**config.mk**
```make
export PLATFORM = ihp-sg13g2
export DESIGN_NAME = fp_mult_feeder_flat
export DESIGN_NICKNAME = d
export VERILOG_FILES = /design/src/rtl/fp_mult_feeder_if.sv /design/src/rtl/fp_mult_feeder.sv /design/src/flat_wrapper.sv
export SDC_FILE = /design/constraint.sdc
export NUM_CORES = 1
export LEC_CHECK = 0
export ABC_AREA = 1
export BUFFER_PORTS_ARGS = -buffer_cell sg13g2_buf_2
export CORE_ASPECT_RATIO = 1.25
export CORE_MARGIN = 20
export CORE_UTILIZATION = 54
export CTS_BUF_LIST = sg13g2_buf_4
export CTS_CLUSTER_DIAMETER = 60
export CTS_CLUSTER_SIZE = 5
export DETAILED_ROUTE_END_ITERATION = 10
export GPL_TIMING_DRIVEN = 1
export HOLD_SLACK_MARGIN = 0.03
export PLACE_DENSITY = 0.8
export SLEW_MARGIN = 20
export SYNTH_ARGS = -nofsm -noshare
export SYNTH_HDL_FRONTEND = slang
export SYNTH_SLANG_ARGS = --single-unit
```
**constraint.sdc**
```tcl
create_clock -name clk -period 5.5 [get_ports clk]
set_input_delay 0.55 -clock clk [delete_from_list [all_inputs] [get_ports clk]]
set_output_delay 0.55 -clock clk [all_outputs]
set_load 0.1 [all_outputs]
```
**src/rtl/fp_mult_feeder_if.sv**
```systemverilog
`default_nettype none
// +------------------------------------------------------------------+
// | fp_mult_feeder_if : operand-in / result-out handshake bundle       |
// | Revision: 1.0                                                     |
// +------------------------------------------------------------------+
interface fp_mult_feeder_if #(
  parameter int DATA_WIDTH = 32
);
  logic                  in_valid;
  logic                  in_ready;
  logic [DATA_WIDTH-1:0] in_a;
  logic [DATA_WIDTH-1:0] in_b;
  logic                  out_valid;
  logic                  out_ready;
  logic [DATA_WIDTH-1:0] out_data;
  logic [3:0]            out_flags;

  modport master (
    output in_valid, in_a, in_b, out_ready,
    input  in_ready, out_valid, out_data, out_flags
  );

  modport slave (
    input  in_valid, in_a, in_b, out_ready,
    output in_ready, out_valid, out_data, out_flags
  );
endinterface
`default_nettype wire

```
**src/rtl/fp_mult_feeder.sv**
```systemverilog
`default_nettype none
// +------------------------------------------------------------------+
// | fp_mult_feeder : operand FIFO + IEEE special-case fixup for fp_mult|
// | Revision: 1.0                                                     |
// +------------------------------------------------------------------+
module fp_mult_feeder #(
  parameter int DATA_WIDTH = 32,
  parameter int FIFO_DEPTH = 4
) (
  input  logic                        clk,
  input  logic                        rst,
  fp_mult_feeder_if.slave             bus,
  output logic [DATA_WIDTH-1:0]       mul_a,
  output logic [DATA_WIDTH-1:0]       mul_b,
  input  logic [DATA_WIDTH-1:0]       mul_p,
  output logic [$clog2(FIFO_DEPTH):0] count
);
  localparam int AW = $clog2(FIFO_DEPTH);
  localparam int CW = AW + 1;

  logic [DATA_WIDTH-1:0] mem_a_q [FIFO_DEPTH];
  logic [DATA_WIDTH-1:0] mem_a_d [FIFO_DEPTH];
  logic [DATA_WIDTH-1:0] mem_b_q [FIFO_DEPTH];
  logic [DATA_WIDTH-1:0] mem_b_d [FIFO_DEPTH];
  logic [AW-1:0]         wr_ptr_q, wr_ptr_d;
  logic [AW-1:0]         rd_ptr_q, rd_ptr_d;
  logic [CW-1:0]         count_q, count_d;
  logic                  out_valid_q, out_valid_d;
  logic [DATA_WIDTH-1:0] out_data_q, out_data_d;
  logic [3:0]            out_flags_q, out_flags_d;

  logic                  push, pop, empty;
  logic [DATA_WIDTH-1:0] res_data;
  logic [3:0]            res_flags;
  logic [7:0]            ea, eb;
  logic                  a_nan, b_nan, a_inf, b_inf, a_zero, b_zero, sg;
  logic [9:0]            exp_sum;
  logic signed [10:0]    exp_unb;

  assign empty        = (count_q == '0);
  assign bus.in_ready = !rst && (count_q < CW'(FIFO_DEPTH));
  assign push         = bus.in_valid && bus.in_ready;
  assign pop          = !empty && (!out_valid_q || bus.out_ready);

  assign mul_a = empty ? '0 : mem_a_q[rd_ptr_q];
  assign mul_b = empty ? '0 : mem_b_q[rd_ptr_q];

  assign bus.out_valid = out_valid_q;
  assign bus.out_data  = out_data_q;
  assign bus.out_flags = out_flags_q;
  assign count         = count_q;

  // Classify the head pair and override the raw multiplier product.
  always_comb begin
    ea      = mul_a[30:23];
    eb      = mul_b[30:23];
    a_nan   = (ea == 8'hFF) && (mul_a[22:0] != '0);
    b_nan   = (eb == 8'hFF) && (mul_b[22:0] != '0);
    a_inf   = (ea == 8'hFF) && (mul_a[22:0] == '0);
    b_inf   = (eb == 8'hFF) && (mul_b[22:0] == '0);
    a_zero  = (ea == 8'h00);
    b_zero  = (eb == 8'h00);
    sg      = mul_a[31] ^ mul_b[31];
    exp_sum = {2'b00, ea} + {2'b00, eb};
    exp_unb = $signed({1'b0, exp_sum}) - 11'sd127;

    res_data  = mul_p;
    res_flags = 4'b0000;
    if (a_nan || b_nan || (a_inf && b_zero) || (b_inf && a_zero)) begin
      res_data  = 32'h7FC0_0000;
      res_flags = 4'b1000;
    end else if (a_inf || b_inf) begin
      res_data  = {sg, 8'hFF, 23'd0};
      res_flags = 4'b0100;
    end else if (a_zero || b_zero) begin
      res_data  = {sg, 31'd0};
      res_flags = 4'b0010;
    end else if ((exp_unb >= 11'sd255) ||
                 ((exp_unb == 11'sd254) && (mul_p[30:23] != 8'hFE))) begin
      // At the top boundary a normalisation carry pushes the product out of range.
      res_data  = {sg, 8'hFF, 23'd0};
      res_flags = 4'b0101;
    end else if ((exp_unb < 11'sd0) ||
                 ((exp_unb == 11'sd0) && (mul_p[30:23] != 8'h01))) begin
      res_data  = {sg, 31'd0};
      res_flags = 4'b0011;
    end
  end

  always_comb begin
    mem_a_d     = mem_a_q;
    mem_b_d     = mem_b_q;
    wr_ptr_d    = wr_ptr_q;
    rd_ptr_d    = rd_ptr_q;
    count_d     = count_q;
    out_valid_d = out_valid_q;
    out_data_d  = out_data_q;
    out_flags_d = out_flags_q;

    if (push) begin
      mem_a_d[wr_ptr_q] = bus.in_a;
      mem_b_d[wr_ptr_q] = bus.in_b;
      wr_ptr_d          = wr_ptr_q + 1'b1;
    end

    if (pop) begin
      rd_ptr_d    = rd_ptr_q + 1'b1;
      out_valid_d = 1'b1;
      out_data_d  = res_data;
      out_flags_d = res_flags;
    end else if (bus.out_ready) begin
      out_valid_d = 1'b0;
    end

    case ({push, pop})
      2'b10:   count_d = count_q + 1'b1;
      2'b01:   count_d = count_q - 1'b1;
      default: count_d = count_q;
    endcase
  end

  always_ff @(posedge clk or posedge rst) begin
    if (rst) begin
      mem_a_q     <= '{default: '0};
      mem_b_q     <= '{default: '0};
      wr_ptr_q    <= '0;
      rd_ptr_q    <= '0;
      count_q     <= '0;
      out_valid_q <= 1'b0;
      out_data_q  <= '0;
      out_flags_q <= '0;
    end else begin
      mem_a_q     <= mem_a_d;
      mem_b_q     <= mem_b_d;
      wr_ptr_q    <= wr_ptr_d;
      rd_ptr_q    <= rd_ptr_d;
      count_q     <= count_d;
      out_valid_q <= out_valid_d;
      out_data_q  <= out_data_d;
      out_flags_q <= out_flags_d;
    end
  end
endmodule
`default_nettype wire

```
**src/flat_wrapper.sv**
```systemverilog
// flat-port wrapper written by rule: the top's interface ports become plain ports
module fp_mult_feeder_flat 
#(
  parameter int DATA_WIDTH = 32,
  parameter int FIFO_DEPTH = 4
)
  (clk, rst, mul_a, mul_b, mul_p, count, bus_in_valid, bus_in_a, bus_in_b, bus_out_ready, bus_in_ready, bus_out_valid, bus_out_data, bus_out_flags);
  fp_mult_feeder_if #(.DATA_WIDTH(DATA_WIDTH)) bus_i ();
  input  logic clk;
  input  logic rst;
  output logic [DATA_WIDTH-1:0] mul_a;
  output logic [DATA_WIDTH-1:0] mul_b;
  input  logic [DATA_WIDTH-1:0] mul_p;
  output logic [$clog2(FIFO_DEPTH):0] count;
  input wire logic [$bits(bus_i.in_valid)-1:0] bus_in_valid;
  input wire logic [$bits(bus_i.in_a)-1:0] bus_in_a;
  input wire logic [$bits(bus_i.in_b)-1:0] bus_in_b;
  input wire logic [$bits(bus_i.out_ready)-1:0] bus_out_ready;
  output wire logic [$bits(bus_i.in_ready)-1:0] bus_in_ready;
  output wire logic [$bits(bus_i.out_valid)-1:0] bus_out_valid;
  output wire logic [$bits(bus_i.out_data)-1:0] bus_out_data;
  output wire logic [$bits(bus_i.out_flags)-1:0] bus_out_flags;
  assign bus_i.in_valid = bus_in_valid;
  assign bus_i.in_a = bus_in_a;
  assign bus_i.in_b = bus_in_b;
  assign bus_i.out_ready = bus_out_ready;
  assign bus_in_ready = bus_i.in_ready;
  assign bus_out_valid = bus_i.out_valid;
  assign bus_out_data = bus_i.out_data;
  assign bus_out_flags = bus_i.out_flags;
  fp_mult_feeder #(.DATA_WIDTH(DATA_WIDTH), .FIFO_DEPTH(FIFO_DEPTH)) u_core (.clk(clk), .rst(rst), .bus(bus_i), .mul_a(mul_a), .mul_b(mul_b), .mul_p(mul_p), .count(count));
endmodule
```
==> summary.txt, run 1 <==
Status
  – Status: finished, violations left
  – Failing checks: max-fanout violations

Critical path
  – Slowest CP cell: a221oi_1
  – Crit-path max cell delay: 0.37 ns
  – CP Class: reg -> reg
  – Critical Path RT: 5.79 ns
  – CP Launch Type: flop
  – CP dominant cell by count: buf_1
  – CP max FO: 8
  – Worst setup EP type: flop
  – Worst Path Arrival: ~4.0 ns
  – Cells along the critical path: inv_8 > buf_1 > buf_1 > buf_1 > buf_1 > buf_1 > buf_1 > buf_1 > buf_1 > a21oi_1 > o21ai_1 > a21oi_1 > nor4_1 > nand3b_1 > nand2b_1 > a221oi_1 > nand2_2 > nor2_2 > buf_1 > buf_1 > nand3_1 > o21ai_1

Finish
  – Diode count: 0
  – Share of cells above drive strength 1: 0.159
  – Synth-to-Final Area Change: 10.2%
  – Post-layout nets: 2227

Route
  – Wire length per cell: 26.5 µm
  – # DRC: 0
  – Top Layer Used: Metal4
  – Metal3 WL post-DR: 24.9 mm
  – Vias: 13252
  – WL final: about 57 mm
  – Vias per cell: 6.22
  – Initial DRC count: 740
  – Antenna viol nets, final: 0
  – Metal2 wire length: 29.1 mm
  – Routed wl Metal4: 2.59 mm
  – DR pass1 iterations: 5

Floorplanning
  – Die span in y: 292 µm
  – Die Footprint: 0.0707 mm²
  – Tapcell Cnt: 0
  – Ports: 205
  – Initial Util: 0.547
  – Die W: 242 µm
  – Core ar.: 0.0503 mm²
  – Site Rows: 66

Synthesis
  – Top cell type's share of synthesized area: 0.534
  – Unique masters post-synth: 35
  – Most numerous cell in the Yosys netlist: o21ai_1
  – Synth Flop Type: dfrbpq_1
  – Cells after synthesis: 1753
  – Commonest cells in the netlist: o21ai_1 (359), nand2_1 (321), dfrbpq_1 (300)
  – YS warnings: 1
  – Synthesized area per cell: about 16 µm²
  – Sequential share of the synthesized area: 0.534
  – Cell Area, Synth: 0.0275 mm²
  – Seq cells post-synth: 300
  – Syn Nets: 1853
  – Main area contributors after synthesis: dfrbpq_1 (53%), o21ai_1 (12%), nand2_1 (8.5%)
  – Leading area contributor after synthesis: dfrbpq_1

STA
  – Tcrit/Tclk final: 0.681
  – Max frequency: about 270 MHz
  – Setup TNS Final: 0 ns
  – Fin. Hold Viols: 0
  – Final setup vio count: 0
  – Pins over their fanout limit: 1
  – Headroom to the max-slew limit: 0.831
  – Slew @ Worst Pin: 0.423 ns
  – Tmin final: 3.75 ns
  – Unrepaired setup endpoints after global routing: false
  – Final Skew: between 0.015 and 0.02 ns
  – Slew Viols, Final: 0

Global routing
  – Vias in the first global route: around 13000
  – Global-route wire length before repair: approximately 90 mm
  – GRT overflow: 0
  – Total GRT Usage: 0.104
  – Largest net degree at the start of global routing: 17
  – Initial antenna violation count: 0

Placed design
  – RD Place Congestion: 0.542
  – Number of port buffers: 204
  – Post-DP HPWL: 44.7 mm

Clock tree
  – Post-CTS resize count: 0
  – Later-pin clock latency in the skew report: around 0.43 ns
  – Clk buf depth: 3
  – Root buffer cell: buf_4
  – Total clock sinks: 300
  – Setup Buffers After CTS: 0
  – Clk slew on worst S/H paths: ~0.040 ns
  – H-Tree Depth: 4
  – Total CTS buffers: 78
  – CTS tree: built
  – Hold-fix buffers at CTS: 0

Job
  – Max_cap viols: 0

Hold path
  – Hold Path Class: reg -> reg
[layout by cell type, fill, tap and decap left out, types with 2 or more instances in the layout]
master | netlist | final
nand3b_1 | 2 | 2
nor2_2 | 5 | 5
and2_1 | 2 | 2
nor2b_2 | 2 | 2
inv_1 | 189 | 191
nor4_2 | 6 | 6
o21ai_1 | 359 | 359
buf_2 | 10 | 205
inv_2 | 1 | 3
nor2_1 | 41 | 41
nand2_2 | 21 | 21
nand2b_2 | 11 | 11
nand2b_1 | 92 | 92
inv_8 | 2 | 2
dfrbpq_1 | 300 | 300
a22oi_1 | 4 | 4
xnor2_1 | 5 | 5
a21oi_1 | 128 | 128
nor4_1 | 13 | 13
buf_1 | 65 | 211
nor3_1 | 7 | 7
nand3_1 | 97 | 97
buf_4 | 17 | 81
or2_1 | 3 | 3
nor2b_1 | 7 | 7
a221oi_1 | 2 | 2
nand2_1 | 321 | 321
nand4_1 | 6 | 6
[sequential cells by signal (all words and copies together) (netlist names)]
name / count
u_core.wr_ptr_q: 2
u_core.mem_a_q: 128
u_core.rd_ptr_q: 2
u_core.bus.out_data: 32
u_core.bus.out_flags: 4
u_core.count: 3
u_core.mem_b_q: 128
u_core.bus.out_valid: 1
[path summary, 6_finish.rpt]
kind | start | endpoint | slack, ns | depth (start not counted)
hold reg to reg | u_core.mem_b_q[74] | u_core.mem_b_q[74] | 0.29 | 2
setup reg to reg | u_core.rd_ptr_q[0] | u_core.bus.out_data[6] | 1.75 | 22
hold / removal | u_core.mem_b_q[74] | u_core.mem_b_q[74] | 0.29 | 2
min in group asynchronous | rst | u_core.count[0] | 0.39 | 2
setup / recovery | u_core.rd_ptr_q[0] | u_core.bus.out_data[6] | 1.75 | 22
max in group asynchronous | rst | u_core.mem_a_q[35] | 3.61 | 8
[area by class of cell]
cell class,instances,area [µm²]
fillers,2687,20000
flip-flops and latches,300,14700
multi-input cells,1138,9960
repair buffers,416,3390
clock buffers,81,1180
inverters,193,1090
clock inverters,4,23.6
[routing by layer]
layer / vias up / track usage
Metal1: 6723 / -
Metal2: 6160 / 0.260
Metal3: 369 / 0.161
Metal4: 0 / 0.00443
Metal5: - / 0
[kinds of logic after synthesis]
family,after synthesis,share of synthesized area
AO/OA/AOI/OAI,495,0.164
XOR/XNOR,6,0.00316
buffers and inverters,315,0.104
flip-flops,300,0.534
AND/OR/NAND/NOR,637,0.195
[critical path, delay by kind of cell (launching register included)]
| kind | cells | cell delay, ns |
|---|---|---|
| buf+inv | 11 | 1.70 |
| simple gates | 6 | 0.93 |
| flops | 1 | 0.28 |
| compound gates | 5 | 0.70 |
[per-stage QoR]
step	instances	hold WS [ns]	setup WS, ns	cell area, µm²	util
detailed placement	2047	0.279	1.80	29100	0.579
CTS	2132	0.261	1.77	30300	0.603
global route	2132	0.225	1.36	30300	0.603
finish	2132	0.289	1.75	30300	0.603
floorplan	1753	0.266	2.19	27500	-
global placement	2047	0.275	2.00	29100	0.579
Power of run 1 is left out: the tool's default activity adds up to more than one toggle a clock period on the data nets, which glitch-free logic cannot reach.
==> run 2: changes to the inputs <==
Settings changed: CORE_UTILIZATION 54 to 55, PLACE_DENSITY 0.8 to 0.78.
Clock period 5.5 ns to 3.9 ns, I/O delays scaled along.
==> summary.txt, run 2 (same netlist as run 1, synthesis figures left out) <==
Global routing
  – Largest net degree at the start of global routing: 17
  – Initial antenna violation count: 0
  – Total GRT Usage: 0.106
  – Global-route wire length before repair: 88.4 mm
  – Vias in the first global route: 13132
  – GRT overflow: 0

Status
  – Failing checks: max-fanout violations
  – Status: finished, violations left

STA
  – Headroom to the max-slew limit: 0.813
  – Final setup vio count: 0
  – Tmin final: 3.42 ns
  – Pins over their fanout limit: 1
  – Tcrit/Tclk final: 0.877
  – Unrepaired setup endpoints after global routing: false
  – Slew @ Worst Pin: 0.469 ns
  – Setup TNS Final: 0 ns
  – Slew Viols, Final: 0
  – Fin. Hold Viols: 0
  – Final Skew: 0.0185 ns
  – Max frequency: between 200 and 300 MHz

Job
  – Max_cap viols: 0

Critical path
  – CP max FO: 8
  – Worst Path Arrival: 3.71 ns
  – CP Launch Type: flop
  – Critical Path RT: 4.19 ns
  – Critical R2R Launch: u_core.rd_ptr_q[0]
  – Worst Setup SP: u_core.rd_ptr_q[0]
  – CP Class: reg -> reg
  – Worst setup EP type: flop

Floorplanning
  – Initial Util: 0.561
  – Die Footprint: between 0.06 and 0.07 mm²
  – Core ar.: between 0.04 and 0.05 mm²
  – Die span in y: 290 µm
  – Site Rows: 65
  – Ports: 205
  – Die W: roughly 240 µm
  – Tapcell Cnt: 0

Finish
  – Commonest cells after routing, fill and taps aside: o21ai_1 (359), nand2_1 (321), dfrbpq_1 (300)
  – Fill count: 2603
  – Commonest non-fill, non-tap cell in the layout: o21ai_1
  – Register area: 0.0147 mm²
  – Diode count: 0
  – Design Area, Final: 0.0304 mm²
  – Share of cells above drive strength 1: 0.158
  – Multi-input gate area: 0.00996 mm²
  – Post-layout nets: 2232
  – Synth-to-Final Area Change: 10.3%

Clock tree
  – Total clock sinks: 300
  – Later-pin clock latency in the skew report: 0.42 ns
  – CTS tree: built
  – Root buffer cell: buf_4
  – H-Tree Depth: 4
  – Setup Buffers After CTS: 0
  – Clk buf depth: 3
  – Hold-fix buffers at CTS: 0
  – Clk slew on worst S/H paths: 0.04 ns
  – Post-CTS resize count: 0
  – Total CTS buffers: 77

Placed design
  – Placed Area: 0.0292 mm²
  – RD Place Congestion: 0.564
  – Number of port buffers: 204
  – Post-DP HPWL: 44.8 mm

Route
  – WL final: between 50 and 60 mm
  – Wire length per cell: 26.7 µm
  – # DRC: 0
  – Vias per cell: between 6 and 7
  – Vias: around 13000
  – DR pass1 iterations: 8
  – Initial DRC count: 801
  – Antenna viol nets, final: 0

Hold path
  – Hold Startpoint: mul_p[14]
  – Hold Path Class: in -> reg
run 2: cell count changes in the layout (fill, tap and decap cells not counted), sizes merged:
| cell | before | now |
|---|---|---|
| buf | 497 | 503 |
| inv | 197 | 193 |
run 2: final timing paths:
kind / to / slack, ns / cells after the start
hold / removal: u_core.bus.out_data[14] / 0.14 / 3
max in group asynchronous: u_core.mem_a_q[4] / 2.54 / 7
setup / recovery: u_core.bus.out_data[15] / 0.48 / 18
min in group asynchronous: u_core.bus.out_data[20] / 0.23 / 2
setup reg to reg: u_core.bus.out_data[15] / 0.48 / 18
hold reg to reg: u_core.mem_b_q[73] / 0.29 / 2
run 2: through the flow:
step                      instances  setup WS (ns)  utilization  hold slack [ns]
after global routing           2134          0.178        0.619           0.0899
final                          2134          0.478        0.619            0.143
after detailed placement       2053          0.501        0.595            0.279
after floorplan                1753          0.746            -            0.266
after global placement         2053          0.598        0.595            0.276
after CTS                      2134          0.451        0.619            0.119
run 2: worst max-delay path: stages (launching register included):
cell and delay, ns:
dfrbpq_1 0.24, inv_8 0.06, buf_1 0.13, buf_1 0.18, buf_1 0.17, buf_1 0.18, a21oi_1 0.10, o21ai_1 0.05
a21oi_1 0.14, nor4_1 0.44, nand3b_1 0.33, nand2b_1 0.15, a221oi_1 0.38, nand2_2 0.14, nor2_2 0.09, buf_1 0.16
buf_1 0.19, nand3_1 0.12, o21ai_1 0.05
run 2: layer usage:
layer | vias to the layer above | wire length [µm] | track usage
Metal5 | - | 0 | 0
Metal4 | 0 | 2330 | 0.00205
Metal3 | 357 | 24700 | 0.162
Metal2 | 6091 | 30000 | 0.270
Metal1 | 6724 | - | -
run 2: area by class of cell:
class / count / share of cell area
Sequential cell: 300 / 0.484
Multi-Input combinational cell: 1138 / 0.328
Timing Repair Buffer: 422 / 0.113
Clock buffer: 81 / 0.0387
Inverter: 193 / 0.0357
Power of run 2 is left out for the same reason.
==> run 3: changes to the inputs <==
Settings changed: ABC_AREA 1 to default, PLACE_DENSITY 0.78 to 0.79.
==> summary.txt, run 3 <==
STA
  – Max frequency: 322 MHz
  – Pins over their fanout limit: 1
  – Setup TNS Final: 0 ns
  – Unrepaired setup endpoints after global routing: false
  – Headroom to the max-slew limit: 0.686
  – Slew @ Worst Pin: between 0.7 and 0.8 ns
  – Final worst-path setup slack: 0.798 ns
  – WHS: 0.149 ns
  – Tmin final: 3.10 ns
  – Final setup vio count: 0
  – Final Skew: 0.0177 ns
  – Fin. Hold Viols: 0
  – Slew Viols, Final: 0
  – Tcrit/Tclk final: 0.796

Clock tree
  – Clk buf depth: 3
  – Post-CTS resize count: 0
  – Setup Buffers After CTS: 0
  – Root buffer cell: buf_4
  – Total CTS buffers: 79
  – Hold-fix buffers at CTS: 0
  – H-Tree Depth: 4
  – Clk slew on worst S/H paths: 0.04 ns
  – Later-pin clock latency in the skew report: 0.43 ns
  – Total clock sinks: 300
  – CTS tree: built

Route
  – Initial DRC count: 439
  – Wire length per cell: 36.1 µm
  – Vias per cell: 6.86
  – # DRC: 0
  – Antenna viol nets, final: 0
  – WL final: roughly 51 mm
  – DR pass1 iterations: 4
  – Vias: 9724

Finish
  – Share of cells above drive strength 1: 0.215
  – Diode count: 0
  – Synth-to-Final Area Change: 10.9%
  – Commonest non-fill, non-tap cell in the layout: dfrbpq_1
  – Fill count: between 2000 and 2500
  – Post-layout nets: 1513
  – Commonest cells after routing, fill and taps aside: dfrbpq_1 (300), mux2_1 (257), buf_2 (208)

Placed design
  – Pre-CTS WS: 0.857 ns
  – Number of port buffers: 204
  – Post-DP HPWL: 40.3 mm
  – RD Place Congestion: 0.520

Critical path
  – Worst setup EP type: flop
  – Critical R2R Launch: u_core.rd_ptr_q[1]
  – CP Class: reg -> reg
  – FF-to-FF setup slack: 0.80 ns
  – CP max FO: 8
  – Path depth of the worst reg2reg path: 14
  – Critical Path RT: 4.19 ns
  – FF-to-FF End: u_core.bus.out_data[17]
  – Worst Path Arrival: around 3.4 ns
  – CP Launch Type: flop

Synthesis
  – YS warnings: 1
  – Cell Area, Synth: between 0.02 and 0.03 mm²
  – Cells after synthesis: between 1000 and 1500
  – Syn Nets: 1171
  – Synth Flop Type: dfrbpq_1
  – Sequential share of the synthesized area: 0.554
  – Synthesized area per cell: roughly 25 µm²
  – Top cell type's share of synthesized area: 0.554
  – Commonest cells in the netlist: dfrbpq_1 (300), mux2_1 (257), and2_1 (72)
  – Seq cells post-synth: 300
  – Unique masters post-synth: 39
  – Most numerous cell in the Yosys netlist: dfrbpq_1
  – Main area contributors after synthesis: dfrbpq_1 (55%), mux2_1 (18%), mux4_1 (9.5%)
  – Leading area contributor after synthesis: dfrbpq_1

Global routing
  – Global-route wire length before repair: 77.1 mm
  – Metal3 GRT Util: 0.157
  – Grt Metal2 use: 0.241
  – Largest net degree at the start of global routing: 17
  – GRT overflow: 0
  – Initial antenna violation count: 0
  – GR Layer Usage Metal4: 0.00392
  – Vias in the first global route: approximately 10000
  – GRT busiest layer: Metal2
  – Total GRT Usage: 0.0985

Floorplanning
  – Die span in y: about 290 µm
  – Site Rows: 64
  – Tapcell Cnt: 0
  – Core ar.: around 0.047 mm²
  – Ports: 205
  – Die Footprint: 0.0675 mm²
  – Initial Util: 0.560
  – Die W: about 240 µm

Hold path
  – Worst Hold Path EP: u_core.bus.out_data[22]
  – Hold depth: 3
  – Hold Startpoint: mul_p[22]
  – Hold Path Class: in -> reg

Job
  – Max_cap viols: 0

Status
  – Failing checks: max-fanout violations
  – Status: finished, violations left
==> run 3: cell types whose count changed after synthesis, moves of 24 or more <==
cell	previous run	this run
buf_1	65	38
nand2_1	321	53
nand2b_1	92	6
and2_1	2	72
mux2_1	0	257
mux4_1	0	66
nor2_1	41	17
a21oi_1	128	12
inv_1	189	40
o21ai_1	359	34
nand3_1	97	11
==> run 3: how the worst max path moves through the flow <==
stage	startpoint	slack, ns	cells past startpoint	to
floorplan	rst	0.75	1	u_core.bus.out_data[0]
global placement	u_core.rd_ptr_q[1]	0.92	12	u_core.bus.out_data[31]
detailed placement	u_core.rd_ptr_q[1]	0.86	14	u_core.bus.out_data[17]
CTS	u_core.rd_ptr_q[1]	0.83	14	u_core.bus.out_data[17]
global route	u_core.rd_ptr_q[1]	0.51	14	u_core.bus.out_data[17]
finish	u_core.rd_ptr_q[1]	0.80	14	u_core.bus.out_data[17]
==> run 3: per-layer routing <==
layer,share of wire,wire (µm),vias up
Metal1,-,-,4855
Metal2,0.52,26700,4678
Metal3,0.45,23000,189
Metal4,0.028,1440,2
Metal5,0.00027,14,-
==> run 3: cell type report <==
class                   instances  area, µm²  area share
multi-input cells             649      10400       0.354
repair buffers                343       2870      0.0975
clock inverters                 4       38.1     0.00130
clock buffers                  81       1180      0.0400
flip-flops and latches        300      14700       0.500
inverters                      40        220     0.00746
==> run 3: metrics by stage <==
stage | util | cells | cell area (µm²)
floorplan | - | 1071 | 26500
global placement | 0.595 | 1332 | 28200
detailed placement | 0.595 | 1332 | 28200
CTS | 0.621 | 1417 | 29400
global route | 0.621 | 1417 | 29400
finish | 0.621 | 1417 | 29400
==> run 3: kinds of logic (layout without fill, tap and decap cells) <==
| logic type | after synthesis | in the layout | synth area share |
|---|---|---|---|
| flops | 300 | 300 | 0.554 |
| mux | 323 | 323 | 0.271 |
| simple gates | 229 | 229 | 0.0798 |
| buf+inv | 122 | 468 | 0.0533 |
| xor+xnor | 21 | 21 | 0.0115 |
| compound gates | 76 | 76 | 0.0309 |
==> run 3: worst max-delay path, cell delays in order, from the launching register on <==
cell	delay, ns
dfrbpq_1	0.31
buf_1	0.28
buf_1	0.27
mux4_1	0.16
buf_1	0.18
o21ai_1	0.12
a21oi_1	0.19
a22oi_1	0.09
a21o_2	0.15
a22oi_1	0.08
nand4_1	0.36
nand3_1	0.30
buf_1	0.21
buf_1	0.20
o21ai_1	0.09
Power of run 3 is left out for the same reason.
